**src/rtl/noc_local_inject_arbiter_pkg.sv**
```systemverilog
// Shared types and helpers for the local-port inject arbiter and its round-robin picker.
// Provides the flit width default when the surrounding NoC build has not defined one.
`ifndef Noc_Data_Width
`define Noc_Data_Width 32
`endif

package noc_local_inject_arbiter_pkg;

    typedef enum logic {
        NOC_ARB_ST_ARB = 1'b0,
        NOC_ARB_ST_PKT = 1'b1
    } noc_arb_state_e;

    localparam int NOC_ARB_STALL_W = 8;

    function automatic int noc_arb_ptr_w(input int num_req);
        return (num_req > 1) ? $clog2(num_req) : 1;
    endfunction

    localparam int NOC_ARB_PTR_W = noc_arb_ptr_w(4);

endpackage

```
**src/rtl/noc_local_inject_arbiter_if.sv**
```systemverilog
// Bundle between the on-tile packet sources, the router local input port and the arbiter.
// master = sources/router side, slave = arbiter.
`ifndef Noc_Data_Width
`define Noc_Data_Width 32
`endif

interface noc_local_inject_arbiter_if #(
    parameter int NUM_REQ = 4,
    parameter int DATA_W  = `Noc_Data_Width
);
    logic [NUM_REQ-1:0]        req_valid;
    logic [NUM_REQ-1:0]        req_ready;
    logic [NUM_REQ*DATA_W-1:0] req_flit;
    logic [NUM_REQ-1:0]        req_is_header;
    logic [NUM_REQ-1:0]        req_is_tail;
    logic                      out_valid;
    logic                      out_ready;
    logic [DATA_W-1:0]         out_flit;
    logic                      out_is_header;
    logic                      out_is_tail;
    logic [NUM_REQ-1:0]        grant;
    logic                      timeout_err;

    modport master (
        output req_valid, req_flit, req_is_header, req_is_tail, out_ready,
        input  req_ready, out_valid, out_flit, out_is_header, out_is_tail, grant, timeout_err
    );

    modport slave (
        input  req_valid, req_flit, req_is_header, req_is_tail, out_ready,
        output req_ready, out_valid, out_flit, out_is_header, out_is_tail, grant, timeout_err
    );
endinterface

```
**src/rtl/noc_local_inject_arbiter_rr_picker.sv**
```systemverilog
// Combinational round-robin picker: first asserted request at or after ptr_i, wrapping at N-1.
// Kept generic so VC allocators can reuse it.
module noc_rr_picker
    import noc_local_inject_arbiter_pkg::*;
#(
    parameter int N     = 4,
    parameter int PTR_W = noc_arb_ptr_w(N)
) (
    input  logic [N-1:0]     req_i,
    input  logic [PTR_W-1:0] ptr_i,
    output logic [N-1:0]     gnt_o,
    output logic [PTR_W-1:0] idx_o,
    output logic             any_o
);
    logic [PTR_W-1:0] scan;
    logic [PTR_W-1:0] win;
    logic             found;

    always_comb begin
        scan  = ptr_i;
        win   = '0;
        found = 1'b0;
        for (int k = 0; k < N; k++) begin
            if (!found && req_i[scan]) begin
                found = 1'b1;
                win   = scan;
            end
            scan = (scan == PTR_W'(N - 1)) ? '0 : scan + 1'b1;
        end
    end

    always_comb begin
        gnt_o = '0;
        if (found) gnt_o[win] = 1'b1;
    end

    assign idx_o = win;
    assign any_o = found;

endmodule

```
**src/rtl/noc_local_inject_arbiter.sv**
```systemverilog
// Per-packet round-robin arbiter sharing one router local input port between NUM_REQ sources.
// Optional stall watchdog enabled by defining NOC_ARB_TIMEOUT_EN.
`ifndef Noc_Data_Width
`define Noc_Data_Width 32
`endif

module noc_local_inject_arbiter
    import noc_local_inject_arbiter_pkg::*;
#(
    parameter int NUM_REQ     = 4,
    parameter int DATA_W      = `Noc_Data_Width,
    parameter int TIMEOUT_CYC = 255
) (
    input logic                       noc_clk,
    input logic                       noc_rst,
    noc_local_inject_arbiter_if.slave arb
);
    localparam int PTR_W = noc_arb_ptr_w(NUM_REQ);

    if (NUM_REQ < 2 || NUM_REQ > 8 || TIMEOUT_CYC < 1 || TIMEOUT_CYC > 255) begin : g_bad_cfg
        $error("noc_local_inject_arbiter: unsupported NUM_REQ or TIMEOUT_CYC");
    end

    noc_arb_state_e   state_q;
    logic [NUM_REQ-1:0] grant_q;
    logic [PTR_W-1:0] owner_q;
    logic [PTR_W-1:0] rr_ptr_q;
    logic             out_valid_q;
    logic             out_hdr_q;
    logic             out_tail_q;
    logic [DATA_W-1:0] out_flit_q;

    logic [DATA_W-1:0] flit_arr [NUM_REQ];

    for (genvar gi = 0; gi < NUM_REQ; gi++) begin : g_unpack
        assign flit_arr[gi] = arb.req_flit[gi*DATA_W +: DATA_W];
    end

    logic [NUM_REQ-1:0] cand;
    logic [NUM_REQ-1:0] pick_gnt;
    logic [PTR_W-1:0]   pick_idx;
    logic               pick_any;

    assign cand = arb.req_valid & arb.req_is_header;

    noc_rr_picker #(
        .N     (NUM_REQ),
        .PTR_W (PTR_W)
    ) u_picker (
        .req_i (cand),
        .ptr_i (rr_ptr_q),
        .gnt_o (pick_gnt),
        .idx_o (pick_idx),
        .any_o (pick_any)
    );

    logic              in_pkt;
    logic              out_free;
    logic              own_valid;
    logic              own_hdr;
    logic              own_tail;
    logic [DATA_W-1:0] own_flit;
    logic              to_hit;
    logic              accept;
    logic              to_fire;
    logic              release_pkt;
    logic [PTR_W-1:0]  next_ptr;

    assign in_pkt      = (state_q == NOC_ARB_ST_PKT);
    assign out_free    = !out_valid_q || arb.out_ready;
    assign own_valid   = arb.req_valid[owner_q];
    assign own_hdr     = arb.req_is_header[owner_q];
    assign own_tail    = arb.req_is_tail[owner_q];
    assign own_flit    = flit_arr[owner_q];
    assign accept      = in_pkt && out_free && own_valid && !to_hit;
    assign to_fire     = in_pkt && out_free && to_hit;
    assign release_pkt = (accept && own_tail) || to_fire;
    assign next_ptr    = (owner_q == PTR_W'(NUM_REQ - 1)) ? '0 : owner_q + 1'b1;

    // Once the watchdog has fired the owner is held off so the synthetic tail cannot race a real flit.
    assign arb.req_ready = grant_q & {NUM_REQ{in_pkt && out_free && !to_hit}};

`ifdef NOC_ARB_TIMEOUT_EN
    logic [NOC_ARB_STALL_W-1:0] stall_q;
    logic                       timeout_err_q;

    assign to_hit          = (stall_q == NOC_ARB_STALL_W'(TIMEOUT_CYC));
    assign arb.timeout_err = timeout_err_q;
`else
    assign to_hit          = 1'b0;
    assign arb.timeout_err = 1'b0;
`endif

    always_ff @(posedge noc_clk or posedge noc_rst) begin
        if (noc_rst) begin
            state_q     <= NOC_ARB_ST_ARB;
            grant_q     <= '0;
            owner_q     <= '0;
            rr_ptr_q    <= '0;
            out_valid_q <= 1'b0;
            out_hdr_q   <= 1'b0;
            out_tail_q  <= 1'b0;
            out_flit_q  <= '0;
`ifdef NOC_ARB_TIMEOUT_EN
            stall_q       <= '0;
            timeout_err_q <= 1'b0;
`endif
        end else begin
            if (out_free) begin
                out_valid_q <= accept || to_fire;
                if (accept) begin
                    out_flit_q <= own_flit;
                    out_hdr_q  <= own_hdr;
                    out_tail_q <= own_tail;
                end else if (to_fire) begin
                    out_flit_q <= '0;
                    out_hdr_q  <= 1'b0;
                    out_tail_q <= 1'b1;
                end
            end

            case (state_q)
                NOC_ARB_ST_ARB: begin
                    if (pick_any) begin
                        grant_q <= pick_gnt;
                        owner_q <= pick_idx;
                        state_q <= NOC_ARB_ST_PKT;
                    end
                end
                NOC_ARB_ST_PKT: begin
                    if (release_pkt) begin
                        grant_q  <= '0;
                        rr_ptr_q <= next_ptr;
                        state_q  <= NOC_ARB_ST_ARB;
                    end
                end
                default: state_q <= NOC_ARB_ST_ARB;
            endcase

`ifdef NOC_ARB_TIMEOUT_EN
            if (!in_pkt || accept || to_fire) begin
                stall_q <= '0;
            end else if (!own_valid && !to_hit) begin
                stall_q <= stall_q + 1'b1;
            end
            if (to_fire) timeout_err_q <= 1'b1;
`endif
        end
    end

    assign arb.out_valid     = out_valid_q;
    assign arb.out_flit      = out_flit_q;
    assign arb.out_is_header = out_hdr_q;
    assign arb.out_is_tail   = out_tail_q;
    assign arb.grant         = grant_q;

endmodule

```
**src/flat_wrapper.sv**
```systemverilog
// flat-port wrapper written by rule: the top's interface ports become plain ports
module noc_local_inject_arbiter_flat import noc_local_inject_arbiter_pkg::*;
#(
    parameter int NUM_REQ     = 4,
    parameter int DATA_W      = `Noc_Data_Width,
    parameter int TIMEOUT_CYC = 255
)
  (noc_clk, noc_rst, arb_req_valid, arb_req_flit, arb_req_is_header, arb_req_is_tail, arb_out_ready, arb_req_ready, arb_out_valid, arb_out_flit, arb_out_is_header, arb_out_is_tail, arb_grant, arb_timeout_err);
  noc_local_inject_arbiter_if #(.NUM_REQ(NUM_REQ), .DATA_W(DATA_W)) arb_i ();
  input logic noc_clk;
  input logic noc_rst;
  input wire logic [$bits(arb_i.req_valid)-1:0] arb_req_valid;
  input wire logic [$bits(arb_i.req_flit)-1:0] arb_req_flit;
  input wire logic [$bits(arb_i.req_is_header)-1:0] arb_req_is_header;
  input wire logic [$bits(arb_i.req_is_tail)-1:0] arb_req_is_tail;
  input wire logic [$bits(arb_i.out_ready)-1:0] arb_out_ready;
  output wire logic [$bits(arb_i.req_ready)-1:0] arb_req_ready;
  output wire logic [$bits(arb_i.out_valid)-1:0] arb_out_valid;
  output wire logic [$bits(arb_i.out_flit)-1:0] arb_out_flit;
  output wire logic [$bits(arb_i.out_is_header)-1:0] arb_out_is_header;
  output wire logic [$bits(arb_i.out_is_tail)-1:0] arb_out_is_tail;
  output wire logic [$bits(arb_i.grant)-1:0] arb_grant;
  output wire logic [$bits(arb_i.timeout_err)-1:0] arb_timeout_err;
  assign arb_i.req_valid = arb_req_valid;
  assign arb_i.req_flit = arb_req_flit;
  assign arb_i.req_is_header = arb_req_is_header;
  assign arb_i.req_is_tail = arb_req_is_tail;
  assign arb_i.out_ready = arb_out_ready;
  assign arb_req_ready = arb_i.req_ready;
  assign arb_out_valid = arb_i.out_valid;
  assign arb_out_flit = arb_i.out_flit;
  assign arb_out_is_header = arb_i.out_is_header;
  assign arb_out_is_tail = arb_i.out_is_tail;
  assign arb_grant = arb_i.grant;
  assign arb_timeout_err = arb_i.timeout_err;
  noc_local_inject_arbiter #(.NUM_REQ(NUM_REQ), .DATA_W(DATA_W), .TIMEOUT_CYC(TIMEOUT_CYC)) u_core (.noc_clk(noc_clk), .noc_rst(noc_rst), .arb(arb_i));
endmodule
```
**config.mk**
```make
export PLATFORM = ihp-sg13g2
export DESIGN_NAME = noc_local_inject_arbiter_flat
export DESIGN_NICKNAME = d
export VERILOG_FILES = /design/src/rtl/noc_local_inject_arbiter_pkg.sv /design/src/rtl/noc_local_inject_arbiter_if.sv /design/src/rtl/noc_local_inject_arbiter_rr_picker.sv /design/src/rtl/noc_local_inject_arbiter.sv /design/src/flat_wrapper.sv
export SDC_FILE = /design/constraint.sdc
export NUM_CORES = 1
export LEC_CHECK = 0
export BUFFER_PORTS_ARGS = -buffer_cell sg13g2_buf_2
export CAP_MARGIN = 10
export CORE_ASPECT_RATIO = 0.9
export CORE_UTILIZATION = 35
export CTS_BUF_LIST = sg13g2_buf_4 sg13g2_buf_8
export DETAILED_ROUTE_END_ITERATION = 8
export GPL_ROUTABILITY_DRIVEN = 0
export PLACE_DENSITY = 0.66
export SYNTH_ARGS = -nofsm -noshare
export SYNTH_HDL_FRONTEND = slang
export SYNTH_SLANG_ARGS = --single-unit
```
**constraint.sdc**
```tcl
create_clock -name noc_clk -period 1.3 [get_ports noc_clk]
set_input_delay 0.26 -clock noc_clk [delete_from_list [all_inputs] [get_ports noc_clk]]
set_output_delay 0.26 -clock noc_clk [all_outputs]
set_load 0.005 [all_outputs]
```
**ihp-sg13g2_excerpts/config.mk**
```make
# Excerpt of ihp-sg13g2/config.mk
# A value set with ?= is a default, which the design's own settings replace.
export DONT_USE_CELLS += \
sg13g2_lgcp_1 \
sg13g2_sighold \
sg13g2_slgcp_1 \
sg13g2_dfrbp_2
export CORE_MARGIN ?= 17.5
export PLACE_DENSITY ?= 0.65
export MIN_ROUTING_LAYER    ?= Metal2
export MAX_ROUTING_LAYER    ?= Metal5
```
**ihp-sg13g2_excerpts/tech.lef**
```lef
# Excerpt of ihp-sg13g2/lef/sg13g2_tech.lef
LAYER Metal2
  TYPE ROUTING ;
  DIRECTION VERTICAL ;
  PITCH 0.48 ;
  WIDTH 0.20 ;
END Metal2
LAYER Metal3
  TYPE ROUTING ;
  DIRECTION HORIZONTAL ;
  PITCH 0.42 ;
  WIDTH 0.20 ;
END Metal3
LAYER Metal4
  TYPE ROUTING ;
  DIRECTION VERTICAL ;
  PITCH 0.48 ;
  WIDTH 0.20 ;
END Metal4
LAYER Metal5
  TYPE ROUTING ;
  DIRECTION HORIZONTAL ;
  PITCH 0.42 ;
  WIDTH 0.20 ;
END Metal5
# Excerpt of ihp-sg13g2/lef/sg13g2_stdcell.lef
SITE CoreSite
  CLASS CORE ;
  SIZE 0.48 BY 3.78 ;
END CoreSite
```
**ihp-sg13g2_excerpts/setRC.tcl**
```tcl
# Excerpt of ihp-sg13g2/setRC.tcl
# kohm/um and pF/um, for estimates until the routed wires are extracted.
set_layer_rc -layer Metal2 -resistance 2.53519E-03 -capacitance 1.69121E-04
set_layer_rc -layer Metal3 -resistance 1.54329E-03 -capacitance 1.82832E-04
set_layer_rc -layer Metal4 -resistance 6.31424E-04 -capacitance 1.66454E-04
set_layer_rc -layer Metal5 -resistance 6.84051E-04 -capacitance 8.57431E-05
set_wire_rc -signal -resistance 2.07259E-03 -capacitance 1.73072E-04
set_wire_rc -clock -resistance 2.48603E-03 -capacitance 1.44812E-04
```
**ihp-sg13g2_excerpts/cells.lib**
```liberty
/* Parts of the Liberty data used for synthesis and timing (excerpt, values as in the source).
   Cells: for some kinds of gate, the type with the most total area after synthesis of the first
   run. Some cells of the worst setup path after layout of the first run are included. Delay tables
   are given for some arcs of that path, cut to the rows and columns near its slews and loads. Where
   several tables fit an arc's edges, the slowest sets its delay; tables that set no delay on this
   path are left out. The other tables are samples, cut to their first index points. Everything else
   is left out. */
/* ihp-sg13g2/lib/sg13g2_stdcell_typ_1p20V_25C.lib */
library (sg13g2_stdcell_typ_1p20V_25C) {
  delay_model : table_lookup;
  capacitive_load_unit (1,pf);
  leakage_power_unit : "1pW";
  time_unit : "1ns";
  voltage_unit : "1V";
  nom_temperature : 25;
  nom_voltage : 1.2;
  operating_conditions (sg13g2_stdcell_typ_1p20V_25C) {
    process : 1;
    temperature : 25;
    voltage : 1.2;
  }
  power_lut_template (POWER_7x7ds1) {
    variable_1 : input_transition_time;
    variable_2 : total_output_net_capacitance;
  }
  lu_table_template (TIMING_DELAY_7x7ds1) {
    variable_1 : input_net_transition;
    variable_2 : total_output_net_capacitance;
  }
  power_lut_template (passive_POWER_7x1ds1) {
    variable_1 : input_transition_time;
  }
  cell (sg13g2_buf_2) {
    area : 9.072;
    pin (X) {
      direction : "output";
      function : "A";
      timing () {
        related_pin : "A";
        timing_sense : positive_unate;
        timing_type : combinational;
        cell_rise (TIMING_DELAY_7x7ds1) {
          index_1 ("0.0186, 0.0966");
          index_2 ("0.001, 0.0468, 0.078");
          values ( \
            "0.0560683, 0.126202, 0.169967", \
            "0.0935084, 0.164723, 0.20844" \
          );
        }
      }
    }
    pin (A) {
      direction : "input";
      capacitance : 0.00261926;
      rise_capacitance : 0.002663;
      fall_capacitance : 0.00257552;
    }
  }
  cell (sg13g2_buf_4) {
    area : 14.5152;
    cell_leakage_power : 337.354;
    pin (X) {
      direction : "output";
      function : "A";
    }
    pin (A) {
      direction : "input";
      capacitance : 0.00370215;
      rise_capacitance : 0.0038592;
      fall_capacitance : 0.00354511;
    }
  }
  cell (sg13g2_dfrbpq_1) {
    area : 48.9888;
    cell_leakage_power : 510.516;
    pin (Q) {
      direction : "output";
      function : "IQ";
      timing () {
        related_pin : "CLK";
        timing_sense : non_unate;
        timing_type : rising_edge;
        cell_rise (TIMING_DELAY_7x7ds1) {
          index_1 ("0.0186, 0.0966");
          index_2 ("0.001, 0.0234");
          values ( \
            "0.156312, 0.221556", \
            "0.193883, 0.259702" \
          );
        }
      }
    }
    pin (CLK) {
      direction : "input";
      capacitance : 0.00276968;
      rise_capacitance : 0.00296935;
      fall_capacitance : 0.00253673;
      internal_power () {
        rise_power (passive_POWER_7x1ds1) {
          index_1 ("0.0186, 0.0966, 0.174");
          values ( \
            "0.0110468, 0.0106605, 0.0106869" \
          );
        }
      }
    }
    pin (D) {
      direction : "input";
      capacitance : 0.00141962;
      rise_capacitance : 0.00140953;
      fall_capacitance : 0.00142972;
    }
    pin (RESET_B) {
      direction : "input";
      capacitance : 0.00508666;
      rise_capacitance : 0.00509659;
      fall_capacitance : 0.00507838;
    }
    ff (IQ,IQN) {
      clear : "RESET_B'";
      clocked_on : "CLK";
      next_state : "D";
    }
  }
  cell (sg13g2_mux2_1) {
    area : 18.144;
    pin (X) {
      direction : "output";
      function : "(!S*A0)+(S*A1)";
      timing () {
        related_pin : "S";
        timing_sense : negative_unate;
        timing_type : combinational;
        when : "(A0 * !A1)";
        cell_fall (TIMING_DELAY_7x7ds1) {
          index_1 ("0.0966, 0.174, 0.3294");
          index_2 ("0.001, 0.0234");
          values ( \
            "0.171992, 0.237997", \
            "0.193266, 0.259153", \
            "0.223782, 0.289763" \
          );
        }
      }
    }
    pin (A0) {
      direction : "input";
      capacitance : 0.00278055;
      rise_capacitance : 0.00282301;
      fall_capacitance : 0.00273808;
    }
    pin (A1) {
      direction : "input";
      capacitance : 0.00288461;
      rise_capacitance : 0.0029269;
      fall_capacitance : 0.00284232;
    }
    pin (S) {
      direction : "input";
      capacitance : 0.00505031;
      rise_capacitance : 0.00509659;
      fall_capacitance : 0.00500403;
    }
  }
  cell (sg13g2_mux4_1) {
    area : 38.1024;
    cell_leakage_power : 464.975;
    pin (X) {
      direction : "output";
      function : "(A0*(!S0*!S1))+(A1*(S0*!S1))+(A2*(!S0*S1))+(A3*(S0*S1))";
      timing () {
        related_pin : "S0";
        timing_sense : negative_unate;
        timing_type : combinational;
        when : "(A2 * !A3 * S1)";
        cell_fall (TIMING_DELAY_7x7ds1) {
          index_1 ("0.0186, 0.0966, 0.174");
          index_2 ("0.001, 0.0234");
          values ( \
            "0.194835, 0.275779", \
            "0.234428, 0.315231", \
            "0.259685, 0.3404" \
          );
        }
      }
      internal_power () {
        related_pin : "S1";
        rise_power (POWER_7x7ds1) {
          index_1 ("0.0186, 0.0966");
          index_2 ("0.001, 0.0234");
          values ( \
            "0.00743647, 0.00773567", \
            "0.00772987, 0.00809227" \
          );
        }
      }
    }
    pin (A0) {
      direction : "input";
      capacitance : 0.0027824;
      rise_capacitance : 0.00282588;
      fall_capacitance : 0.00273892;
    }
    pin (A1) {
      direction : "input";
      capacitance : 0.00275974;
      rise_capacitance : 0.00280055;
      fall_capacitance : 0.00271894;
    }
    pin (A2) {
      direction : "input";
      capacitance : 0.00278105;
      rise_capacitance : 0.0028228;
      fall_capacitance : 0.0027393;
    }
    pin (A3) {
      direction : "input";
      capacitance : 0.00284281;
      rise_capacitance : 0.00288339;
      fall_capacitance : 0.00280222;
    }
    pin (S0) {
      direction : "input";
      capacitance : 0.00824878;
      rise_capacitance : 0.00983066;
      fall_capacitance : 0.0066669;
    }
    pin (S1) {
      direction : "input";
      capacitance : 0.00501805;
      rise_capacitance : 0.0050733;
      fall_capacitance : 0.0049628;
    }
  }
  cell (sg13g2_nand2_1) {
    area : 7.2576;
    cell_leakage_power : 81.2456;
    pin (Y) {
      direction : "output";
      function : "!(A*B)";
    }
    pin (A) {
      direction : "input";
      capacitance : 0.00288593;
      rise_capacitance : 0.00292764;
      fall_capacitance : 0.00284422;
    }
    pin (B) {
      direction : "input";
      capacitance : 0.00297812;
      rise_capacitance : 0.00309603;
      fall_capacitance : 0.0028602;
    }
  }
  cell (sg13g2_nand3_1) {
    area : 9.072;
    pin (Y) {
      direction : "output";
      function : "!(A*B*C)";
      timing () {
        related_pin : "C";
        timing_sense : negative_unate;
        timing_type : combinational;
        cell_rise (TIMING_DELAY_7x7ds1) {
          index_1 ("0.0186, 0.0966");
          index_2 ("0.001, 0.0234");
          values ( \
            "0.0313866, 0.0958941", \
            "0.0617536, 0.139592" \
          );
        }
      }
    }
    pin (A) {
      direction : "input";
      capacitance : 0.00287977;
      rise_capacitance : 0.00291574;
      fall_capacitance : 0.0028438;
    }
    pin (B) {
      direction : "input";
      capacitance : 0.00300949;
      rise_capacitance : 0.00311491;
      fall_capacitance : 0.00290407;
    }
    pin (C) {
      direction : "input";
      capacitance : 0.00297917;
      rise_capacitance : 0.00310025;
      fall_capacitance : 0.00285809;
    }
  }
  cell (sg13g2_o21ai_1) {
    area : 9.072;
    cell_leakage_power : 126.64;
    pin (Y) {
      direction : "output";
      function : "!((A1+A2)*B1)";
    }
    pin (A1) {
      direction : "input";
      capacitance : 0.00337155;
      rise_capacitance : 0.00346418;
      fall_capacitance : 0.00327892;
    }
    pin (A2) {
      direction : "input";
      capacitance : 0.0033406;
      rise_capacitance : 0.00352754;
      fall_capacitance : 0.00315366;
    }
    pin (B1) {
      direction : "input";
      capacitance : 0.00320963;
      rise_capacitance : 0.00329962;
      fall_capacitance : 0.00311964;
    }
  }
}
```
## Yosys cells after proc, flatten, opt, wreduce, memory -nomap -nowiden

Index checks and enable logic that the tools add are counted.

- Bits in registers: 44
- Output and inout port bits: 44
- Logic and storage cells: 86

- Add/sub/neg operators: 4
- $lt $le $gt $ge: 8
- Equality and inequality tests: 6
- Multiplexer cells: 40
- Bitwise operators: 4
- Reductions and logical operators: 16

Operator list:

| operator | number |
|---|---|
| 32-bit two-way mux | 3 |
| 32-bit binary-select mux with 2-bit select | 1 |
| 2-bit by 3-bit < comparator with 1-bit output (second input constant) | 6 |
| 1-bit two-way mux | 16 |
| 2-bit two-way mux | 8 |
| 1-bit binary-select mux with 2-bit select | 7 |
| 2-bit by 1-bit adder with 2-bit output (second input constant) | 4 |
| 4-bit AND | 2 |
| 2-bit equality test (second input constant) | 4 |
| 4-bit two-way mux | 2 |
| 4-bit case mux with 2 select lines | 1 |
| 2-bit AND reduction | 4 |
| 1-bit logical AND | 7 |
| 1-bit zero test | 4 |
| 3-bit greater-or-equal comparator (second input constant) | 1 |
| 2-bit NOT with 3-bit output | 1 |
| 1-bit demux with 2-bit select | 1 |
| 2-bit by 1-bit greater-or-equal comparator with 1-bit output (second input constant) | 1 |
| 2-bit by 1-bit != test with 1-bit output (second input constant) | 1 |
| 2-bit != test (second input constant) | 1 |
| 1-bit case mux with 2 select lines | 1 |
| 1-bit logical OR | 1 |
| 1-bit NOT | 1 |

## Longest topological paths before layout

Gate-level depths: netlist of the first run.

- Depth in word-level cells: 19
- Mapped depth: 8

## Cells and area by module

Synthesis of the first run repeated with hierarchy kept, for this count alone.

- Cells, all modules: 198
- Area total of the unflattened synthesis: 5005.9 um^2

By module, submodules not included:

| module | instances | cells an instance | area an instance (um^2) | sequential area each (um^2) |
|---|---|---|---|---|
| noc_local_inject_arbiter | 1 | 165 | 4666.6 | 2155.5 |
| noc_rr_picker | 1 | 33 | 339.2 | 0.0 |

## Worst setup path before layout of the first run

OpenSTA, ideal clock, no wires.

- Path kind: input -> register
- From: input port arb_req_valid[3]
- To: register u_core.grant_q[2], in the netlist u_core.arb.grant[2]
- Setup time: 130 ps
- Arrival time: 889 ps
- Required time: 1170 ps
- Slack: 281 ps
- Cell stages on the path: 7
- Path buffers: 2
- Cells stage by stage: mux4_1 nand3_1 buf_4 nand2b_1 buf_4 nand3_1 o21ai_1

- Longest elaborated chain between the ends: 19
- Elaborated cells on any way between the ends: 37

Ends and longest elaborated chain:

| element | RTL line | source |
|---|---|---|
| from (decl) | flat_wrapper.sv:12 | `input wire logic [$bits(arb_i.req_valid)-1:0] arb_req_valid;` |
| 4-bit AND | noc_local_inject_arbiter.sv:44 | `assign cand = arb.req_valid & arb.req_is_header;` |
| 1-bit binary-select mux with 2-bit select | noc_local_inject_arbiter_rr_picker.sv:24 | `if (!found && req_i[scan]) begin` |
| 1-bit two-way mux (implied by the code) | noc_local_inject_arbiter_rr_picker.sv:24 |  |
| 1-bit two-way mux | noc_local_inject_arbiter_rr_picker.sv:24 |  |
| 1-bit zero test | noc_local_inject_arbiter_rr_picker.sv:24 |  |
| 1-bit logical AND | noc_local_inject_arbiter_rr_picker.sv:24 |  |
| 1-bit two-way mux | noc_local_inject_arbiter_rr_picker.sv:24 |  |
| 1-bit zero test | noc_local_inject_arbiter_rr_picker.sv:24 |  |
| [... 3 more ...] | - |  |
| 1-bit logical AND | noc_local_inject_arbiter_rr_picker.sv:24 |  |
| 2-bit two-way mux | noc_local_inject_arbiter_rr_picker.sv:24 |  |
| 2-bit by 3-bit < comparator with 1-bit output (implied by the code) or 2-bit by 1-bit greater-or-equal comparator with 1-bit output (tied branches) | noc_local_inject_arbiter_rr_picker.sv:34 | `if (found) gnt_o[win] = 1'b1;` |
| 1-bit logical AND (implied by the code) | noc_local_inject_arbiter_rr_picker.sv:34 |  |
| 1-bit two-way mux (implied by the code) | noc_local_inject_arbiter_rr_picker.sv:34 |  |
| 1-bit demux with 2-bit select | noc_local_inject_arbiter_rr_picker.sv:34 |  |
| 4-bit two-way mux | noc_local_inject_arbiter.sv:124 | `if (pick_any) begin` |
| 4-bit case mux with 2 select lines | noc_local_inject_arbiter.sv:122 | `case (state_q)` |
| to (signal assigned) | noc_local_inject_arbiter.sv:125 | `grant_q <= pick_gnt;` |
| to (decl) | noc_local_inject_arbiter.sv:25 | `logic [NUM_REQ-1:0] grant_q;` |

Several ways; a longest one is shown, not always the timed one. The select of a mux whose other input is x is not followed.
A chain may end at the register's enable or synchronous reset.

## Worst setup path after layout of the first run

- From: register u_core.owner_q[0]
- To: register u_core.out_flit_q[18], in the netlist u_core.arb.out_flit[18]

- Longest elaborated chain between the ends: 5
- Elaborated cells on any way between the ends: 9

Ends and longest elaborated chain:

| element | RTL line | source |
|---|---|---|
| from (decl) | noc_local_inject_arbiter.sv:26 | `logic [PTR_W-1:0] owner_q;` |
| from (signal assigned) | noc_local_inject_arbiter.sv:126 | `owner_q <= pick_idx;` |
| 2-bit NOT with 3-bit output (implied by the code) | noc_local_inject_arbiter.sv:74 | `assign own_flit = flit_arr[owner_q];` |
| 32-bit binary-select mux with 2-bit select | noc_local_inject_arbiter.sv:74 |  |
| 32-bit two-way mux (implied by the code) (2 in series) | noc_local_inject_arbiter.sv:74 |  |
| 32-bit two-way mux | noc_local_inject_arbiter.sv:111 | `if (accept) begin` |
| to (signal assigned) | noc_local_inject_arbiter.sv:112 | `out_flit_q <= own_flit;` |
| to (decl) | noc_local_inject_arbiter.sv:31 | `logic [DATA_W-1:0] out_flit_q;` |

Several ways; a longest one is shown, not always the timed one. The select of a mux whose other input is x is not followed.

## The excerpt's cells in the synthesized netlist of the first run

Cells by type:

| cell | number | area (um^2) |
|---|---|---|
| dfrbpq_1 | 44 | 2155.5 |
| mux4_1 | 35 | 1333.6 |
| mux2_1 | 34 | 616.9 |
| buf_4 | 9 | 130.6 |
| nand2_1 | 12 | 87.1 |
| nand3_1 | 8 | 72.6 |
| o21ai_1 | 8 | 72.6 |
| types not in the excerpt (16) | 32 | 322.9 |
| all cells | 182 | 4791.8 |

## Cell delays on the worst setup path of the routed design of the first run

Extracted parasitics: loads include the wires, and delays are computed at the effective capacitance, not at the whole load.

- Path kind: register -> register
- Clock arrival at the launching flip-flop: 0.2212 ns

Arcs:

| cell | timing arc | edges | wire delay to the input (ns) | slew at the input (ns) | fanout | load (pF) | arc delay (ns) |
|---|---|---|---|---|---|---|---|
| dfrbpq_1 | CLK->Q | rise->rise | 0.0000 | 0.0423 | 3 | 0.0211 | 0.2262 |
| mux4_1 | S0->X | rise->fall | 0.0004 | 0.0929 | 1 | 0.0063 | 0.2516 |
| nand3_1 | C->Y | fall->rise | 0.0001 | 0.0470 | 2 | 0.0060 | 0.0580 |
| buf_2 | A->X | rise->rise | 0.0000 | 0.0543 | 8 | 0.0446 | 0.1399 |
| buf_1 | A->X | rise->rise | 0.0007 | 0.0996 | 6 | 0.0377 | 0.1898 |
| mux2_1 | S->X | rise->fall | 0.0005 | 0.1590 | 1 | 0.0036 | 0.1967 |

- Arrival time: 1.2850 ns
- Required time: 1.4084 ns
- Slack: 0.1234 ns

==> results of run 1 <==
layer usage:
layer | vias up | routed length [um] | share of wire (%)
Metal1 | 1210 | - | -
Metal2 | 1002 | 6620 | 50
Metal3 | 24 | 6620 | 50
Metal4 | 0 | 119 | 0.89
Metal5 | - | 0 | 0
cells by family (layout without fill, tap and decap cells):
kind of cell	after synthesis	in the layout	share of synthesized area (%)
AOI/OAI and AO/OA	11	11	2.20
other	1	1	0.151
buffers and inverters	16	231	4.09
DFF	44	44	45.0
muxes	69	69	40.7
xor gates and xnor gates	1	1	0.303
and+or+nand+nor	40	40	7.57
critical path: stages, from the launching register on:
cell and delay, ns:
dfrbpq_1 0.23, mux4_1 0.25, nand3_1 0.06, buf_2 0.14, buf_1 0.19, mux2_1 0.20
area by class of cell:
type / instances / area share, %
repair buffers: 217 / 28.9
clock inverters: 4 / 0.326
tie cells: 1 / 0.109
flip-flops and latches: 44 / 32.3
multi-input cells: 121 / 36.4
inverters: 1 / 0.0815
clock buffers: 9 / 1.95
power groups by stage:
stage / Clock [mW] / Sequential (mW) / Combinational (mW)
after global routing: 0.626 / 3.07 / 3.25
after detailed placement: 0 / 3.03 / 3.05
after CTS: 0.572 / 3.02 / 3.06
after global placement: 0 / 3.03 / 3.02
after floorplan: 0 / 2.99 / 2.12
final: 0.556 / 3.01 / 3.02
final timing paths:
check | startpoint | end
max in group asynchronous | noc_rst | u_core.arb.out_flit[31]$_DFFE_PP0P_
max | u_core.owner_q[0]$_DFFE_PP0P_ | u_core.arb.out_flit[18]$_DFFE_PP0P_
min in group asynchronous | noc_rst | u_core.in_pkt$_DFF_PP0_
max reg2reg | u_core.owner_q[0]$_DFFE_PP0P_ | u_core.arb.out_flit[18]$_DFFE_PP0P_
min | arb_out_ready | u_core.arb.out_valid$_DFFE_PP0P_
min reg2reg | u_core.arb.out_is_tail$_DFFE_PP0P_ | u_core.arb.out_is_tail$_DFFE_PP0P_
layout by cell type (no fill, tap or decap), drive strengths merged, types with 2 or more instances in the layout:
cell	instances
mux2	34
nand2	12
mux4	35
and2	7
buf	226
nand2b	3
nor3	2
o21ai	8
inv	5
nand3b	2
and4	2
or2	2
nand3	8
dfrbpq	44
sequential cells by signal, indices dropped and copies added (netlist names):
signal	cells
u_core.owner_q	2
u_core.in_pkt	1
u_core.rr_ptr_q	2
u_core.arb.grant	4
u_core.arb.out_valid	1
u_core.arb.out_is_header	1
u_core.arb.out_is_tail	1
u_core.arb.out_flit	32
==> flow_metrics.py, run 1 <==
metrics = {
    "sta": {
        "fin_crit_ns": 1.18,
        "drv_fanout": 0,
        "setup_viol": 0,
        "final_max_slew_viol_count": 0,
        "maxSlewHeadroom_pct": 89.9,
        "fin_crit_sh_pct": 90.5,
        "setup_ws_ns": 0.123,
        "worstMarginPinSlew_ns": 0.253,
        "fmax_mhz": 850,
        "rsz0062_at_grt": "false",
        "skew_ns": 0.00393,
        "hold_violations": 0,
        "fin_tns_setup_ns": 0,
        "whs_ns": 0.263,
    },
    "clock_network": {
        "cts-resized-gates": 0,
        "hold_buffers": 0,
        "clockRootBuffer": "buf_4",
        "clk_pin_slew_ns": 0.05,
        "htree_num_levels": 3,
        "clock_sinks": 44,
        "clock_latency_ns": 0.22,
        "numCtsBuffers": 9,
        "clk_path_buf_depth": 2,
        "cts_tree": "done",
        "cts_setup_buffers": 0,
    },
    "global_route": {
        "antenna_found_initial": 0,
        "busiest_layer": "Metal2",
        "grt_pass1_wl_um": 19300,
        "grt_pass1_vias": 2569,
        "grt_max_degree": 9,
        "metal4_usage_pct": 0,
        "grt_util_all_layers_pct": 7.52,
        "grt_use_metal3_pct": 13.5,
        "use_metal2_pct": 16.8,
        "overflow": 0,
    },
    "worst_setup_path": {
        "crit_required_ns": 1.41,
        "worstPathArrival_ns": 1.29,
        "worstPathMaxFanout": 8,
        "critPathLaunchType": "flop",
        "reg2reg_depth": 5,
        "r2r_setup_slack_ns": 0.12,
        "critPathKind": "flop to flop",
        "crit_path_end_kind": "flop",
    },
    "die": {
        "coreArea_um2": 13000,
        "start_util_pct": 36.8,
        "dieArea_um2": 23100,
        "io_pins": 187,
        "num_rows": 28,
        "nWellTaps": 0,
        "dieWidth_um": 158,
        "fp.dieH_um": 146,
    },
    "drt": {
        "ant_nets": 0,
        "avgRoutedWirePerCell_um": 33.6,
        "drt-total-wl_um": 13400,
        "vias": 2236,
        "drt-vias-per-instance": 5.63,
        "drc": 0,
        "dr.pass1.iters": 4,
        "drt_iter0_drc": 107,
    },
    "logic_synthesis": {
        "synth_commonest_cells": "44 x dfrbpq_1, 35 x mux4_1, 34 x mux2_1, 12 x nand2_1, 9 x buf_4",
        "netlist_area_um2": 4790,
        "postSynthCellCount": 182,
        "synthDistinctLibCells": 23,
        "yosysWarnings": 1,
        "synth_flop_cell": "dfrbpq_1",
        "yosys.area.top_type": "dfrbpq_1",
        "synth-seq-cells": 44,
        "syn_avg_cell_area_um2": 26.3,
        "ys_top_cells_by_area": "dfrbpq_1 45%, mux4_1 28%, mux2_1 13%",
        "synth_fp_nets": 325,
        "ys_seq_area_share_pct": 45.0,
        "yosysMostFrequentCell": "dfrbpq_1",
        "yosysTopAreaCellShare_pct": 45.0,
    },
    "power": {
        "comb_power_share_pct": 45.9,
        "power_density_nw_per_um2": 985,
        "irDropWorstVdd_mv": 11.7,
        "switching_power_mw": 1.61,
        "p_sw_share_pct": 24.5,
        "p_int_mw": 4.97,
        "leakage_nw": 441,
        "p_total_mw": 6.59,
        "pwr-share-clk_pct": 8.4,
        "share_seq_of_total_power_pct": 45.7,
    },
    "placement": {
        "dp_hpwl_um": 11500,
        "placedInstanceArea_um2": 6530,
        "io_buffers": 185,
        "dp_slack_ns": 0.0506,
        "dp_cells": 384,
    },
    "hold_path": {
        "hold_depth": 3,
        "min_path_type": "primary input to flop",
    },
    "final_layout": {
        "drive_gt1_share_pct": 50.6,
        "nFillCells": 736,
        "antenna_cells": 0,
        "regArea_um2": 2160,
        "syn_to_final_growth_pct": 39.5,
        "multi_input_area_um2": 2430,
        "nets": 538,
        "instances_no_fill": 397,
        "utilization_pct": 51.4,
        "final_cell_area_um2": 6680,
    },
    "run_status": {
        "status": "finished clean",
    },
    "run": {
        "maxCapViolCount": 0,
    },
}
(Power assumes the default switching activity.)
==> run 2: changes to the inputs <==
Settings changed: PLACE_DENSITY 0.66 to 0.69.
==> run 2 against run 1 <==
Compared with the run above:
- worst setup slack worse by 0.040 ns
- sequential power about the same
- global-route usage up 0.22 points
- flip-flop and latch count unchanged
- via count up 3.1%
- hold slack worse by 0.00091 ns
- sequential share of layout area up 0.079 points
- non-clock buffer count down 5
- largest cell class unchanged
==> flow_metrics.py, run 2 (same netlist as run 1, synthesis figures left out) <==
metrics = {
    "worst_setup_path": {
        "critPathKind": "flop to flop",
        "crit_path_end_kind": "flop",
        "cp_slowest_cell": "mux4_1",
        "max_stage_delay_ns": 0.33,
        "timing.rr.end": "u_core.arb.out_flit[1]$_DFFE_PP0P_",
        "critPathLaunchType": "flop",
        "reg2reg_depth": 4,
        "worstPathMaxFanout": 7,
        "path_buf_inv": 2,
        "critPathTopFamily": "multiplexers",
        "crit_required_ns": 1.42,
        "worstPathArrival_ns": 1.34,
        "worstPathCellList": "buf_2 -> buf_1 -> mux4_1 -> mux2_1",
        "reg2reg_from": "u_core.owner_q[0]$_DFFE_PP0P_",
        "r2r_setup_slack_ns": 0.08,
    },
    "global_route": {
        "antenna_found_initial": 0,
        "overflow": 0,
        "grt_max_degree": 9,
        "grt_pass1_wl_um": 19600,
        "grt_util_all_layers_pct": 7.74,
        "grt_pass1_vias": 2628,
    },
    "drt": {
        "dr.pass1.iters": 4,
        "drt-total-wl_um": 13700,
        "ant_nets": 0,
        "drc": 0,
        "vias": 2305,
        "drt_iter0_drc": 95,
        "drt-vias-per-instance": 5.88,
        "avgRoutedWirePerCell_um": 35.0,
    },
    "power": {
        "p_sw_share_pct": 24.5,
        "p_int_mw": 4.97,
        "power_density_nw_per_um2": 987,
        "p_total_mw": 6.58,
        "pwr-share-clk_pct": 8.7,
        "switching_power_mw": 1.62,
        "irDropWorstVdd_mv": 13.6,
        "share_seq_of_total_power_pct": 45.7,
        "comb_power_share_pct": 45.6,
        "leakage_nw": 443,
    },
    "die": {
        "fp.dieH_um": 146,
        "dieWidth_um": 158,
        "num_rows": 28,
        "start_util_pct": 36.8,
        "dieArea_um2": 23100,
        "nWellTaps": 0,
        "io_pins": 187,
        "coreArea_um2": 13000,
    },
    "final_layout": {
        "largest_register_ffs": 32,
        "layout_common_cells": "197 x buf_2, 44 x dfrbpq_1, 35 x mux4_1",
        "drive_gt1_share_pct": 52.8,
        "layout_commonest_cell": "buf_2",
        "antenna_cells": 0,
        "nFillCells": 731,
        "syn_to_final_growth_pct": 39.1,
        "nets": 533,
        "final_cell_area_um2": 6670,
    },
    "clock_network": {
        "clock_latency_ns": 0.23,
        "numCtsBuffers": 9,
        "clockRootBuffer": "buf_4",
        "hold_buffers": 0,
        "clk_path_buf_depth": 2,
        "clk_pin_slew_ns": 0.04,
        "cts_tree": "done",
        "clock_sinks": 44,
        "htree_num_levels": 3,
    },
    "sta": {
        "drv_fanout": 0,
        "maxSlewHeadroom_pct": 86.9,
        "setup_viol": 0,
        "hold_violations": 0,
        "skew_ns": 0.00155,
        "fin_crit_sh_pct": 93.5,
        "final_max_slew_viol_count": 0,
        "fmax_mhz": 822,
        "rsz0062_at_grt": "false",
        "fin_crit_ns": 1.22,
        "worstMarginPinSlew_ns": 0.330,
    },
    "run": {
        "maxCapViolCount": 0,
    },
    "placement": {
        "dp_hpwl_um": 11800,
        "io_buffers": 185,
        "placedInstanceArea_um2": 6500,
    },
    "run_status": {
        "status": "finished clean",
    },
    "hold_path": {
        "min_path_type": "primary input to flop",
        "hold_depth": 3,
        "hp-start": "arb_out_ready",
        "min_to": "u_core.arb.out_valid$_DFFE_PP0P_",
    },
}
==> run 2: cell count changes in the layout (fill, tap and decap cells not counted) <==
cell	before	now
buf_1	25	14
buf_2	191	197
buf_4	10	9
buf_8	0	1
==> run 2: worst max path at each step <==
| stage | startpoint | to | depth (start not counted) |
|---|---|---|---|
| 6_report | u_core.owner_q[0]$_DFFE_PP0P_ | u_core.arb.out_flit[1]$_DFFE_PP0P_ | 4 |
| 5_1_grt | u_core.owner_q[0]$_DFFE_PP0P_ | u_core.arb.out_flit[1]$_DFFE_PP0P_ | 4 |
| 4_1_cts | u_core.owner_q[0]$_DFFE_PP0P_ | u_core.arb.out_flit[16]$_DFFE_PP0P_ | 4 |
| 3_5_place_dp | arb_req_valid[0] | u_core.arb.out_flit[7]$_DFFE_PP0P_ | 6 |
| 3_3_place_gp | arb_req_valid[2] | u_core.arb.out_flit[18]$_DFFE_PP0P_ | 6 |
| 2_1_floorplan | noc_rst | u_core.arb.grant[0]$_DFFE_PP0P_ | 1 |
==> run 2: power by group through the flow <==
| stage | registers, mW | clock network (mW) | logic [mW] |
|---|---|---|---|
| 3_5_place_dp | 3.04 | 0 | 3.03 |
| 5_1_grt | 3.07 | 0.636 | 3.23 |
| 3_3_place_gp | 3.03 | 0 | 2.96 |
| 2_1_floorplan | 2.99 | 0 | 2.12 |
| 6_report | 3.01 | 0.572 | 3.00 |
| 4_1_cts | 3.02 | 0.589 | 3.04 |
==> run 2: metrics by stage <==
step | utilization, % | std cells | worst slack, ns | hold WS (ns) | setup TNS, ns
after floorplan | - | 182 | 0.0644 | 0.274 | 0
after global placement | 50.0 | 379 | 0.0228 | 0.278 | 0
after detailed placement | 50.0 | 379 | -0.0399 | 0.287 | -0.410
after CTS | 51.2 | 392 | 0.0370 | 0.250 | 0
after global routing | 51.3 | 392 | 0.0115 | 0.261 | 0
final | 51.3 | 392 | 0.0839 | 0.262 | 0
==> run 2: what timing repair did <==
item,4_1_cts,5_1_grt
hold endpoints to repair,0,0
setup endpoints to repair,0,17
setup buffers,0,0
gates resized for setup,0,5
==> run 2: worst min-delay path, cell delays in order <==
cell      delay [ns]
buf_2           0.05
nand2b_1        0.09
nand2_1         0.05
==> run 2: per-layer routing <==
metal	wire length (um)	vias up	global-route usage (%)	part of all wire (%)
Metal3	6380	32	12.7	46
Metal5	4	-	0	0.029
Metal2	7170	1073	18.7	52
Metal4	171	2	0.115	1.2
Metal1	-	1198	-	-
==> run 2: layout make-up <==
class | instances | area, um2 | area share [%]
Sequential cell | 44 | 2160 | 32.3
Timing Repair Buffer | 212 | 1910 | 28.7
Inverter | 1 | 5.44 | 0.0817
Tie cell | 1 | 7.26 | 0.109
Clock inverter | 4 | 21.8 | 0.327
Clock buffer | 9 | 131 | 1.96
Multi-Input combinational cell | 121 | 2430 | 36.5
==> run 3: changes to the inputs <==
Settings changed: REMOVE_ABC_BUFFERS set to 1.
Clock period 1.3 ns to 1.4 ns, I/O delays scaled along.
==> run 3 against run 2 <==
Compared with the run above:
- non-clock buffer count is 2 higher
- final cell count is 0.51% higher
- count of clock-buffer cells in the layout stayed put
- wire length is 6.1% lower
- power is 6.8% lower
==> flow_metrics.py, run 3 (same netlist as run 1, synthesis figures left out) <==
metrics = {
    "clock_network": {
        "cts_tree": "done",
        "cts-resized-gates": 0,
        "hold_buffers": 0,
        "cts_setup_buffers": 0,
        "clockRootBuffer": "buf_4",
        "clk_path_buf_depth": 2,
        "numCtsBuffers": 9,
        "clock_sinks": 44,
        "clock_latency_ns": 0.23,
        "clk_pin_slew_ns": 0.04,
        "htree_num_levels": 3,
    },
    "sta": {
        "setup_viol": 0,
        "hold_violations": 0,
        "drv_fanout": 0,
        "skew_ns": 0.00402,
        "worstMarginPinSlew_ns": 0.307,
        "fin_crit_ns": 1.21,
        "fmax_mhz": 829,
        "final_max_slew_viol_count": 0,
        "fin_crit_sh_pct": 86.2,
        "fin_tns_setup_ns": 0,
        "rsz0062_at_grt": "false",
        "maxSlewHeadroom_pct": 87.8,
    },
    "worst_setup_path": {
        "max_stage_delay_ns": 0.28,
        "crit_required_ns": 1.51,
        "critPathTopFamily": "buffers and inverters",
        "worstPathMaxFanout": 8,
        "crit_path_end_kind": "flop",
        "path_buf_inv": 3,
        "cp_common_cell": "buf_2",
        "critPathKind": "flop to flop",
        "cp_slowest_cell": "mux4_1",
        "worstPathArrival_ns": 1.32,
        "critPathLaunchType": "flop",
        "worstPathCellList": "buf_2 -> buf_8 -> buf_2 -> mux4_1 -> mux2_1",
    },
    "global_route": {
        "use_metal2_pct": 16.2,
        "grt_use_metal3_pct": 13.4,
        "grt_util_all_layers_pct": 7.35,
        "metal4_usage_pct": 0,
        "overflow": 0,
        "grt_max_degree": 9,
        "grt_pass1_wl_um": 18800,
        "grt_pass1_vias": 2541,
        "antenna_found_initial": 0,
        "busiest_layer": "Metal2",
    },
    "final_layout": {
        "nets": 535,
        "syn_to_final_growth_pct": 40.1,
        "utilization_pct": 51.6,
        "nFillCells": 748,
        "largest_register_ffs": 32,
        "drive_gt1_share_pct": 52.0,
        "antenna_cells": 0,
        "final_cell_area_um2": 6710,
        "instances_no_fill": 394,
        "layout_common_cells": "192 x buf_2, 44 x dfrbpq_1, 35 x mux4_1",
        "layout_commonest_cell": "buf_2",
    },
    "power": {
        "power_density_nw_per_um2": 914,
        "irDropWorstVdd_mv": 10.9,
        "leakage_nw": 438,
    },
    "hold_path": {
        "min_path_type": "primary input to flop",
    },
    "die": {
        "fp.dieH_um": 146,
        "start_util_pct": 36.8,
        "dieArea_um2": 23100,
        "dieWidth_um": 158,
        "num_rows": 28,
        "io_pins": 187,
        "coreArea_um2": 13000,
        "nWellTaps": 0,
    },
    "drt": {
        "ant_nets": 0,
        "vias": 2232,
        "drt-vias-per-instance": 5.66,
        "drc": 0,
        "routed-wl-metal4_um": 105,
        "drt-total-wl_um": 12900,
        "dr.pass1.iters": 4,
        "metal2_length_um": 6270,
        "drt_iter0_drc": 80,
        "avgRoutedWirePerCell_um": 32.7,
        "wl_metal3_um": 6490,
    },
    "placement": {
        "dp_cells": 381,
        "io_buffers": 185,
        "dp_hpwl_um": 11100,
        "placedInstanceArea_um2": 6560,
    },
    "run_status": {
        "status": "finished clean",
    },
    "run": {
        "maxCapViolCount": 0,
    },
}
run 3: cell count changes in the layout (fill, tap and decap cells not counted):
cell | before | now
buf_1 | 14 | 18
buf_2 | 197 | 192
buf_8 | 1 | 3
buf_4 | 9 | 10
run 3: final timing paths:
kind / cells past startpoint / end / slack, ns / start
min in group asynchronous: 2 / u_core.owner_q[0]$_DFFE_PP0P_ / 0.43 / noc_rst
max in group asynchronous: 4 / u_core.arb.out_flit[27]$_DFFE_PP0P_ / 0.63 / noc_rst
hold / removal: 3 / u_core.arb.out_valid$_DFFE_PP0P_ / 0.28 / arb_out_ready
setup / recovery: 5 / u_core.arb.out_flit[20]$_DFFE_PP0P_ / 0.19 / u_core.owner_q[0]$_DFFE_PP0P_
setup reg to reg: 5 / u_core.arb.out_flit[20]$_DFFE_PP0P_ / 0.19 / u_core.owner_q[0]$_DFFE_PP0P_
hold reg to reg: 2 / u_core.arb.out_is_tail$_DFFE_PP0P_ / 0.30 / u_core.arb.out_is_tail$_DFFE_PP0P_
run 3: area by class of cell:
| class | count | area (um2) | share of cell area, % |
|---|---|---|---|
| multi-input cells | 121 | 2430 | 36.3 |
| flip-flops and latches | 44 | 2160 | 32.1 |
| repair buffers | 214 | 1960 | 29.2 |
| clock buffers | 9 | 131 | 1.95 |
| clock inverters | 4 | 21.8 | 0.324 |
| tie cells | 1 | 7.26 | 0.108 |
| inverters | 1 | 5.44 | 0.0811 |
run 3: worst min-delay path: stages:
cell      delay, ns
buf_2          0.05
nand2b_1       0.09
nand2_1        0.05
run 3: through the flow:
step           hold WS [ns]  setup slack, ns  power, mW
2_1_floorplan         0.274            -1.90       4.84
3_3_place_gp          0.282            0.124       5.63
3_5_place_dp          0.292           0.0806       5.68
4_1_cts               0.274            0.178       6.20
5_1_grt               0.273            0.133       6.50
6_report              0.284            0.194       6.14
run 3: metal layers:
metal	share of wire, %	vias to the layer above
Metal5	0.11	-
Metal4	0.82	3
Metal3	50	33
Metal2	49	990
Metal1	-	1206
run 3: power by group:
| part | internal, mW | switching [mW] |
|---|---|---|
| Clock | 0.245 | 0.276 |
| Combinational | 1.85 | 0.980 |
| Sequential | 2.56 | 0.225 |
| Total | 4.65 | 1.48 |
